This run uses the IHP SG13G2 PDK with a modified .lib file. The gates' delay, capacitance and power values were changed, so the results differ from those of the original IHP SG13G2. The other PDK files (.lef, .gds, wire RC) are unchanged.

$ cat src/rtl/cswap_full_adder_pkg.sv
// Shared constants for the Fredkin-gate full adder: gate output indices and
// the constant levels fed into gate data inputs.
package cswap_full_adder_pkg;

  localparam int O_CTL = 0;
  localparam int O_1   = 1;
  localparam int O_2   = 2;

  localparam logic ZERO = 1'b0;
  localparam logic ONE  = 1'b1;

endpackage

$ cat src/rtl/cswap_full_adder_cswap.sv
// Single Fredkin (controlled-swap) gate: ctl passes through, x/y are swapped
// onto o1/o2 when ctl is high.
module cswap
  import cswap_full_adder_pkg::*;
(
  input  logic       ctl,
  input  logic       x,
  input  logic       y,
  output logic [2:0] o
);

  always_comb begin
    o        = '0;
    o[O_CTL] = ctl;
    o[O_1]   = ctl ? y : x;
    o[O_2]   = ctl ? x : y;
  end

endmodule

$ cat src/rtl/cswap_full_adder.sv
// WIDTH independent full-adder lanes built only from Fredkin gates, with one
// enable-gated output register stage (a1 = sum, b1 = carry).
module cswap_full_adder
  import cswap_full_adder_pkg::*;
#(
  parameter int WIDTH = 1
) (
  input  logic             clk,
  input  logic             rst,
  input  logic             en,
  input  logic [WIDTH-1:0] a,
  input  logic [WIDTH-1:0] b,
  input  logic [WIDTH-1:0] c,
  output logic [WIDTH-1:0] a1,
  output logic [WIDTH-1:0] b1
);

  logic [WIDTH-1:0] sum_w;
  logic [WIDTH-1:0] carry_w;
  logic [WIDTH-1:0] a1_d, a1_q;
  logic [WIDTH-1:0] b1_d, b1_q;

  generate
    for (genvar gi = 0; gi < WIDTH; gi++) begin : g_lane
      logic [2:0] not_o;
      logic [2:0] xor_o;
      logic [2:0] sum_o;
      logic [2:0] cy_o;
      logic [6:0] unused_garbage;

      cswap u_not (.ctl(b[gi]),       .x(ZERO),        .y(ONE),         .o(not_o));
      // o1 = a^b; o2 = ~(a^b), which feeds the sum gate without a fifth gate
      cswap u_xor (.ctl(a[gi]),       .x(b[gi]),       .y(not_o[O_2]),  .o(xor_o));
      cswap u_sum (.ctl(c[gi]),       .x(xor_o[O_1]),  .y(xor_o[O_2]),  .o(sum_o));
      // a==b means majority is a; otherwise c breaks the tie
      cswap u_cy  (.ctl(xor_o[O_1]),  .x(a[gi]),       .y(c[gi]),       .o(cy_o));

      assign sum_w[gi]   = sum_o[O_1];
      assign carry_w[gi] = cy_o[O_1];

      assign unused_garbage = {not_o[O_CTL], not_o[O_1], xor_o[O_CTL],
                               sum_o[O_CTL], sum_o[O_2], cy_o[O_CTL], cy_o[O_2]};
    end
  endgenerate

  always_comb begin
    a1_d = en ? sum_w   : a1_q;
    b1_d = en ? carry_w : b1_q;
  end

  always_ff @(posedge clk or posedge rst) begin
    if (rst) begin
      a1_q <= '0;
      b1_q <= '0;
    end else begin
      a1_q <= a1_d;
      b1_q <= b1_d;
    end
  end

  assign a1 = a1_q;
  assign b1 = b1_q;

endmodule

$ cat config.mk
export PLATFORM = ihp-sg13g2
export DESIGN_NAME = cswap_full_adder
export DESIGN_NICKNAME = d
export VERILOG_FILES = /design/src/rtl/cswap_full_adder_pkg.sv /design/src/rtl/cswap_full_adder_cswap.sv /design/src/rtl/cswap_full_adder.sv
export SDC_FILE = /design/constraint.sdc
export NUM_CORES = 1
export LEC_CHECK = 0
export BUFFER_PORTS_ARGS = -buffer_cell sg13g2_buf_4
export CORE_AREA = 20 20 83 86
export CTS_BUF_LIST = sg13g2_buf_8
export CTS_CLUSTER_DIAMETER = 80
export CTS_CLUSTER_SIZE = 4
export DETAILED_ROUTE_END_ITERATION = 10
export DIE_AREA = 0 0 103 106
export GPL_TIMING_DRIVEN = 0
export LIB_FILES = /design/modified/sg13g2_stdcell_typ_1p20V_25C.lib
export MAX_ROUTING_LAYER = Metal4
export PLACE_DENSITY_LB_ADDON = 0.3
export SYNTH_ARGS = -nofsm -noshare
export SYNTH_HDL_FRONTEND = slang
export SYNTH_SLANG_ARGS = --single-unit
$ cat constraint.sdc
create_clock -name clk -period 0.9 [get_ports clk]
set_input_delay 0.135 -clock clk [delete_from_list [all_inputs] [get_ports clk]]
set_output_delay 0.135 -clock clk [all_outputs]
set_load 0.02 [all_outputs]
$ cat ihp-sg13g2_excerpts/config.mk
# Some lines of ihp-sg13g2/config.mk
# The design's config.mk overrides what is set with ?=.
export DONT_USE_CELLS += \
sg13g2_lgcp_1 \
sg13g2_sighold \
sg13g2_slgcp_1 \
sg13g2_dfrbp_2
export CORE_MARGIN ?= 17.5
export PLACE_DENSITY ?= 0.65
export MIN_ROUTING_LAYER    ?= Metal2
export MAX_ROUTING_LAYER    ?= Metal5
$ cat ihp-sg13g2_excerpts/tech.lef
# Some lines of ihp-sg13g2/lef/sg13g2_tech.lef
LAYER Metal2
  TYPE ROUTING ;
  DIRECTION VERTICAL ;
  PITCH 0.48 ;
  WIDTH 0.20 ;
END Metal2
LAYER Metal3
  TYPE ROUTING ;
  DIRECTION HORIZONTAL ;
  PITCH 0.42 ;
  WIDTH 0.20 ;
END Metal3
LAYER Metal4
  TYPE ROUTING ;
  DIRECTION VERTICAL ;
  PITCH 0.48 ;
  WIDTH 0.20 ;
END Metal4
LAYER Metal5
  TYPE ROUTING ;
  DIRECTION HORIZONTAL ;
  PITCH 0.42 ;
  WIDTH 0.20 ;
END Metal5
# Some lines of ihp-sg13g2/lef/sg13g2_stdcell.lef
SITE CoreSite
  CLASS CORE ;
  SIZE 0.48 BY 3.78 ;
END CoreSite
$ cat ihp-sg13g2_excerpts/setRC.tcl
# Some lines of ihp-sg13g2/setRC.tcl
# Resistance in kohm and capacitance in pF, per um of wire. Final timing uses extracted values instead.
set_layer_rc -layer Metal2 -resistance 2.53519E-03 -capacitance 1.69121E-04
set_layer_rc -layer Metal3 -resistance 1.54329E-03 -capacitance 1.82832E-04
set_layer_rc -layer Metal4 -resistance 6.31424E-04 -capacitance 1.66454E-04
set_layer_rc -layer Metal5 -resistance 6.84051E-04 -capacitance 8.57431E-05
set_wire_rc -signal -resistance 2.07259E-03 -capacitance 1.73072E-04
set_wire_rc -clock -resistance 2.48603E-03 -capacitance 1.44812E-04
$ cat ihp-sg13g2_excerpts/modified/cells.lib
/* Modified .lib (not the original IHP SG13G2 values) */
/* An excerpt, not the whole library; the values are the modified ones that the flow read. Cells:
   for some kinds of gate, the type with the most instances after synthesis. Some cells of the worst
   setup path after layout are included. Delay tables are given for some arcs of that path, cut to
   the rows and columns near its slews and loads. Of an arc's conditions, only those that set its
   delay on the path are kept. Further tables are examples, with their first few index points only.
   Other cells, attributes and tables are omitted. */
/* /design/modified/sg13g2_stdcell_typ_1p20V_25C.lib (modified) */
library (sg13g2_stdcell_typ_1p20V_25C) {
  delay_model : table_lookup;
  capacitive_load_unit (1,pf);
  leakage_power_unit : "1pW";
  time_unit : "1ns";
  voltage_unit : "1V";
  nom_voltage : 1.2;
  power_lut_template (POWER_7x7ds1) {
    variable_1 : input_transition_time;
    variable_2 : total_output_net_capacitance;
  }
  lu_table_template (TIMING_DELAY_7x7ds1) {
    variable_1 : input_net_transition;
    variable_2 : total_output_net_capacitance;
  }
  power_lut_template (passive_POWER_7x1ds1) {
    variable_1 : input_transition_time;
  }
  cell (sg13g2_a21oi_1) {
    area : 9.072;
    cell_leakage_power : 54.949;
    pin (Y) {
      direction : "output";
      function : "!((A1*A2)+B1)";
      timing () {
        related_pin : "A1";
        timing_sense : negative_unate;
        timing_type : combinational;
        cell_rise (TIMING_DELAY_7x7ds1) {
          index_1 ("0.0186, 0.0966");
          index_2 ("0.001, 0.0234");
          values ( \
            "0.0497248, 0.189425", \
            "0.0770067, 0.223832" \
          );
        }
      }
    }
    pin (A1) {
      direction : "input";
      capacitance : 0.00262211;
    }
    pin (A2) {
      direction : "input";
      capacitance : 0.00265306;
    }
    pin (B1) {
      direction : "input";
      capacitance : 0.00250411;
    }
  }
  cell (sg13g2_buf_4) {
    area : 14.5152;
    pin (X) {
      direction : "output";
      function : "A";
      timing () {
        related_pin : "A";
        timing_sense : positive_unate;
        timing_type : combinational;
        cell_rise (TIMING_DELAY_7x7ds1) {
          index_1 ("0.0186, 0.0966, 0.174");
          index_2 ("0.001, 0.0936");
          values ( \
            "0.0772403, 0.159654", \
            "0.122693, 0.206396", \
            "0.154855, 0.241254" \
          );
        }
      }
    }
    pin (A) {
      direction : "input";
      capacitance : 0.00410939;
    }
  }
  cell (sg13g2_dfrbpq_1) {
    area : 48.9888;
    cell_leakage_power : 296.099;
    pin (Q) {
      direction : "output";
      function : "IQ";
      timing () {
        related_pin : "CLK";
        timing_sense : non_unate;
        timing_type : rising_edge;
        cell_rise (TIMING_DELAY_7x7ds1) {
          index_1 ("0.0186, 0.0966, 0.174");
          index_2 ("0.001, 0.0234, 0.039");
          values ( \
            "0.221963, 0.31461, 0.376118", \
            "0.275314, 0.368777, 0.43045", \
            "0.311764, 0.405055, 0.466713" \
          );
        }
      }
    }
    pin (CLK) {
      direction : "input";
      capacitance : 0.00293586;
      internal_power () {
        rise_power (passive_POWER_7x1ds1) {
          index_1 ("0.0186, 0.0966");
          values ( \
            "0.0127038, 0.0122596" \
          );
        }
      }
    }
    pin (D) {
      direction : "input";
      capacitance : 0.0015048;
    }
    pin (RESET_B) {
      direction : "input";
      capacitance : 0.00539186;
    }
    ff (IQ,IQN) {
      clear : "RESET_B'";
      clocked_on : "CLK";
      next_state : "D";
    }
  }
  cell (sg13g2_inv_1) {
    area : 5.4432;
    cell_leakage_power : 28.3514;
    pin (Y) {
      direction : "output";
      function : "!(A)";
      timing () {
        related_pin : "A";
        timing_sense : negative_unate;
        timing_type : combinational;
        cell_rise (TIMING_DELAY_7x7ds1) {
          index_1 ("0.0186, 0.0966");
          index_2 ("0.001, 0.0234, 0.039");
          values ( \
            "0.0283793, 0.117158, 0.176829", \
            "0.0549701, 0.175783, 0.237832" \
          );
        }
      }
    }
    pin (A) {
      direction : "input";
      capacitance : 0.00301082;
    }
  }
  cell (sg13g2_mux2_1) {
    area : 18.144;
    cell_leakage_power : 182.291;
    pin (X) {
      direction : "output";
      function : "(!S*A0)+(S*A1)";
      timing () {
        related_pin : "A1";
        timing_sense : positive_unate;
        timing_type : combinational;
        cell_rise (TIMING_DELAY_7x7ds1) {
          index_1 ("0.0186, 0.0966, 0.174");
          index_2 ("0.001, 0.0234, 0.039");
          values ( \
            "0.0850738, 0.169259, 0.219444", \
            "0.122912, 0.208979, 0.259343", \
            "0.148282, 0.237254, 0.287776" \
          );
        }
      }
    }
    pin (A0) {
      direction : "input";
      capacitance : 0.00344788;
    }
    pin (A1) {
      direction : "input";
      capacitance : 0.00357692;
    }
    pin (S) {
      direction : "input";
      capacitance : 0.00626238;
    }
  }
  cell (sg13g2_nand2b_1) {
    area : 9.072;
    cell_leakage_power : 46.3025;
    pin (Y) {
      direction : "output";
      function : "!(!A_N*B)";
      timing () {
        related_pin : "A_N";
        timing_sense : positive_unate;
        timing_type : combinational;
        cell_rise (TIMING_DELAY_7x7ds1) {
          index_1 ("0.0186, 0.0966");
          index_2 ("0.001, 0.0234, 0.039");
          values ( \
            "0.0520899, 0.117563, 0.161084", \
            "0.0854411, 0.151485, 0.195193" \
          );
        }
      }
    }
    pin (A_N) {
      direction : "input";
      capacitance : 0.0022646;
    }
    pin (B) {
      direction : "input";
      capacitance : 0.00305562;
    }
  }
  cell (sg13g2_o21ai_1) {
    area : 9.072;
    cell_leakage_power : 49.3896;
    pin (Y) {
      direction : "output";
      function : "!((A1+A2)*B1)";
      timing () {
        related_pin : "A1";
        timing_sense : negative_unate;
        timing_type : combinational;
        cell_rise (TIMING_DELAY_7x7ds1) {
          index_1 ("0.0186, 0.0966, 0.174");
          index_2 ("0.001, 0.0234");
          values ( \
            "0.0701836, 0.234808", \
            "0.100116, 0.268834", \
            "0.119578, 0.297953" \
          );
        }
      }
      internal_power () {
        related_pin : "B1";
        rise_power (POWER_7x7ds1) {
          index_1 ("0.0186, 0.0966, 0.174");
          index_2 ("0.001, 0.0234, 0.039");
          values ( \
            "0.00108747, 0.00141724, 0.00141235", \
            "0.000988987, 0.00126568, 0.00129071", \
            "0.0010842, 0.0011728, 0.00126035" \
          );
        }
      }
    }
    pin (A1) {
      direction : "input";
      capacitance : 0.00333783;
    }
    pin (A2) {
      direction : "input";
      capacitance : 0.00330719;
    }
    pin (B1) {
      direction : "input";
      capacitance : 0.00317753;
    }
  }
  cell (sg13g2_xnor2_1) {
    area : 14.5152;
    cell_leakage_power : 126.599;
    pin (Y) {
      direction : "output";
      function : "!(A^B)";
      timing () {
        related_pin : "A";
        timing_sense : positive_unate;
        timing_type : combinational;
        when : "B";
        cell_rise (TIMING_DELAY_7x7ds1) {
          index_1 ("0.0186, 0.0966");
          index_2 ("0.001, 0.0234");
          values ( \
            "0.109387, 0.211355", \
            "0.155865, 0.259309" \
          );
        }
      }
      timing () {
        related_pin : "B";
        timing_sense : positive_unate;
        timing_type : combinational;
        when : "A";
        cell_rise (TIMING_DELAY_7x7ds1) {
          index_1 ("0.0966, 0.174");
          index_2 ("0.001, 0.0234");
          values ( \
            "0.150497, 0.252993", \
            "0.182519, 0.286356" \
          );
        }
      }
      internal_power () {
        related_pin : "B";
        rise_power (POWER_7x7ds1) {
          index_1 ("0.0186, 0.0966");
          index_2 ("0.001, 0.0234");
          values ( \
            "0.0058069, 0.00578277", \
            "0.00556075, 0.00567584" \
          );
        }
      }
    }
    pin (A) {
      direction : "input";
      capacitance : 0.00657749;
    }
    pin (B) {
      direction : "input";
      capacitance : 0.00595332;
    }
  }
}
Results with the modified .lib:
; Yosys cells after proc, flatten, opt, wreduce, memory -nomap -nowiden
; Index checks and enable logic that the tools add are counted.
[word_totals]
in_bits = 6
rom_bits = 0
output_inout_bits = 2
ram_bits = 0
n_memories = 0
reg_bits = 2
latchBits = 0
elab_cells = 7
[classes]
n_mux = 5
eq_ne = 0
div_mod_pow = 0
shift = 0
multipliers = 0
bitwise_logic = 0
magnitude_cmp = 0
add_sub_neg = 0
n_reduce_logical = 0
[op_table]
columns = operator, n
row1 = $mux 1, 5

; Depth between registers and ports, before layout
[logic_depth]
word_depth = 3
mapped_depth = 3
mapped_depth_nobuf = 3

; Hierarchy
; From an unflattened synthesis, not the netlist that was laid out.
[unflattened]
hier_cells = 19
hier_area_um2 = 328.4
[by_module_without_submodules]
columns = mod, cells_each, area_each_um2, n_inst, seq_area_each_um2
row1 = cswap, 3, 43.5, 4, 0.0
row2 = cswap_full_adder, 7, 154.2, 1, 98.0

; Worst setup path before layout
; Ideal clock, no wire load.
[synth_timing]
kind = input -> register
start = input port c
end = register a1_q, in the netlist a1
t_arrival_ns = 0.560
required_time_ns = 0.723
setup_time_ns = 0.177
path_stages = 3
path_slack_ns = 0.163
path_buffers = 0
path_cell_list = xnor2_1 -> xnor2_1 -> mux2_1
[synth_between]
elab_chain_cells = 1
[synth_lines]
columns = element, line_no
row1 = "start, declared", cswap_full_adder.sv:13  ; input logic [WIDTH-1:0] c,
row2 = $mux 1, cswap_full_adder_cswap.sv:15  ; o[O_1] = ctl ? y : x;
row3 = "end signal, assigned", cswap_full_adder.sv:53  ; a1_q <= '0;
row4 = "end signal, assigned", cswap_full_adder.sv:56  ; a1_q <= a1_d;
row5 = "end, declared", cswap_full_adder.sv:20  ; logic [WIDTH-1:0] a1_d, a1_q;
; Every way passes these cells.
; A chain may end at the register's enable or synchronous reset.

; Worst setup path after layout
[layout_timing]
start = input port b
end = register a1_q, in the netlist a1
[layout_between]
elab_chain_cells = 3
elab_cells_between_ends = 4
classes_between = 4 x mux
[layout_lines]
columns = element, line_no
row1 = "start, declared", cswap_full_adder.sv:12  ; input logic [WIDTH-1:0] b,
row2 = $mux 1, cswap_full_adder_cswap.sv:16  ; o[O_2] = ctl ? x : y;
row3 = "$mux 1, on equally long branches", "cswap_full_adder_cswap.sv:15, cswap_full_adder_cswap.sv:16"
row4 = $mux 1 *, cswap_full_adder_cswap.sv:15
; Mark *: on every way between the ends. The rest lies on a longest branch, timed or not.

; Use of the excerpt's cells after synthesis
[synth_cells_by_type]
columns = lib_cell, n, total_area_um2
row1 = dfrbpq_1, 2, 98.0
row2 = xnor2_1, 2, 29.0
row3 = o21ai_1, 2, 18.1
row4 = mux2_1, 1, 18.1
row5 = a21oi_1, 1, 9.1
row6 = nand2b_1, 1, 9.1
row7 = inv_1, 1, 5.4
row8 = total, 10, 186.9

; Worst setup path after layout, arc by arc
; With extracted wires. A load is pins plus wire; the timer also models wire resistance, so a delay can differ from the table's value at that load.
[layout_path_start]
kind = input -> register
port_arrival_ns = 0.1350
[layout_path_arcs]
columns = lib_cell, pins, edge_in_out, input_wire_delay_ns, in_slew_ns, fanout, output_load_pF, cell_delay_ns
row1 = buf_4, A to X, rise to rise, 0.0001, 0.0002, 2, 0.0114, 0.0757
row2 = xnor2_1, A to Y, rise to rise, 0.0001, 0.0303, 1, 0.0064, 0.1409
row3 = xnor2_1, B to Y, rise to rise, 0.0000, 0.1270, 1, 0.0051, 0.1819
row4 = mux2_1, A1 to X, rise to rise, 0.0001, 0.1298, 1, 0.0019, 0.1372
[layout_path_end]
t_arrival_ns = 0.6710
required_time_ns = 0.8594
path_slack_ns = 0.1883

Results with the modified .lib:
==> results_dict.tcl <==
set metrics [dict create \
    antennaDiodeCount 0 \
    hold_ws_ps 224 \
    cap_viol_max_count 0 \
    period_share_pct 79.1 \
    cts-root-buf "buf_8" \
    postSynthCellCount 10 \
    whs_path_depth 3 \
    skew_ps 0 \
    grt_antenna_before_repair 0 \
    maxSlewViolCount 0 \
    synth_seq_cells 2 \
    switching_share_pct 19.1 \
    clkPwrFrac_pct 51.2 \
    required_ps 860 \
    die-area_um2 10900 \
    post-route-worst-setup-slack_ps 188 \
    dp_cells 17 \
    start_kind "input port" \
    ys_warn_count 1 \
    drive_above_1_share_pct 50.0 \
    cp-end-kind "flop" \
    power.net_switching_uw 81.0 \
    die_height_um 106 \
    finalHoldViolations 0 \
    grt_pass1_vias 126 \
    reg2reg_depth 1 \
    ys_types 7 \
    arrival_ps 670 \
    syn-cell-area_um2 187 \
    ys_seq_area_share_pct 52.4 \
    ir_worst_vdd_mv 7.56 \
    dr.pass1.iters 2 \
    viasPerCell 5.15 \
    cts-htree-levels 1 \
    relSlewSlack_pct 94.8 \
    rsz0062_at_grt "false" \
    cts_tree "built" \
    fin_setup_tns_ps 0 \
    cts_sinks 2 \
    io_buffer_count 7 \
    pre_cts_ws_ps 53.2 \
    grt_pass1_wl_um 842 \
    syn_area_per_cell_um2 18.7 \
    power.density_nw_per_um2 1180 \
    fmaxAchievable_mhz 1410 \
    wl_per_cell_um 26.0 \
    ant_nets 0 \
    hold_path.class "input port to flop" \
    synth_fp_nets 16 \
    finalWeightedCongestion 0.636 \
    tightestPinTransition_ps 130 \
    taps 0 \
    clock_path_buffers 2 \
    start_util_pct 4.95 \
    comb_power_share_pct 10.6 \
    clkTransAtPathRegs_ps 20 \
    area_delta_synth_final_pct 92.2 \
    status "completed" \
    grt.total_usage_pct 1.30 \
    insertion_delay_ps 130 \
    grt-ovfl-total 0 \
    wl_um 520 \
    drt_iter0_markers 3 \
    fin_crit_ps 712 \
    setup_violations 0 \
    chipWidth_um 103 \
    fin_cells 20 \
    seqPwrFrac_pct 38.3 \
    grt_max_degree 4 \
    drv_fanout 0 \
    p_int_uw 342 \
    placementRows 16 \
    core-area_um2 3770 \
    cts_setup_buffers 0 \
    cts_buffers 3 \
    io_pins 8 \
    critPathKind "input port to flop" \
    power.leakage_uw 0.117 \
    fin_util_pct 9.52 \
    cts-hold-fix-buffers 0 \
    cts_resized 0 \
    path_max_fanout 2 \
    nets 28 \
    vias 103 \
    drc 0 \
]
==> layout make-up <==
type / instances / area (um^2)
Inverter: 1 / 5.44
Clock buffer: 3 / 70.8
Sequential cell: 2 / 98.0
Timing Repair Buffer: 7 / 102
Multi-Input combinational cell: 7 / 83.5
Fill cell: 288 / 3410
==> path summary, 6_finish.rpt <==
kind / from / end / slack [ps]
hold reg to reg: b1$_DFFE_PP0P_ / b1$_DFFE_PP0P_ / 390
setup reg to reg: a1$_DFFE_PP0P_ / a1$_DFFE_PP0P_ / 330
max in group asynchronous: rst / b1$_DFFE_PP0P_ / 550
min in group asynchronous: rst / a1$_DFFE_PP0P_ / 320
setup / recovery: b / a1$_DFFE_PP0P_ / 190
hold / removal: en / b1$_DFFE_PP0P_ / 220
==> cells by family after synthesis <==
logic type | synth area share, %
and+or+nand+nor | 4.85
DFF | 52.4
xor gates and xnor gates | 15.5
muxes | 9.71
AOI/OAI and AO/OA | 14.6
buffers and inverters | 2.91
==> registers in the layout, indices dropped and copies added, names as in the netlist <==
| name | cells |
|---|---|
| a1 | 1 |
| b1 | 1 |
==> placed cells by master, fill, tap and decap left out <==
cell type / n
buf_8: 3
buf_4: 7
inv_1: 1
o21ai_1: 2
a21oi_1: 1
dfrbpq_1: 2
xnor2_1: 2
mux2_1: 1
nand2b_1: 1
==> synth_stat cells <==
| master | instances | area (um^2) |
|---|---|---|
| a21oi_1 | 1 | 9.07 |
| dfrbpq_1 | 2 | 98.0 |
| inv_1 | 1 | 5.44 |
| mux2_1 | 1 | 18.1 |
| nand2b_1 | 1 | 9.07 |
| o21ai_1 | 2 | 18.1 |
| xnor2_1 | 2 | 29.0 |
==> through the flow <==
| step | power [uW] | area, um^2 |
|---|---|---|
| 2_1_floorplan | 181 | 187 |
| 3_3_place_gp | 209 | 288 |
| 3_5_place_dp | 208 | 288 |
| 4_1_cts | 430 | 359 |
| 5_1_grt | 448 | 359 |
| 6_report | 423 | 359 |
==> routing by layer <==
layer	routed length, um	GRT usage, %	vias to the layer above
Metal1	-	-	55
Metal2	91	1.15	48
Metal3	429	2.34	0
Metal4	0	0	0
Metal5	0	-	-
==> power by group through the flow <==
stage | logic, uW | clock network, uW | registers [uW]
2_1_floorplan | 12.6 | 0 | 168
3_3_place_gp | 45.7 | 0 | 163
3_5_place_dp | 45.7 | 0 | 163
4_1_cts | 45.9 | 222 | 162
5_1_grt | 50.9 | 234 | 164
6_report | 44.7 | 217 | 162
==> critical path, stage by stage <==
cell and delay (ps):
buf_4 80, xnor2_1 140, xnor2_1 180, mux2_1 140
(Power assumes the default switching activity.)
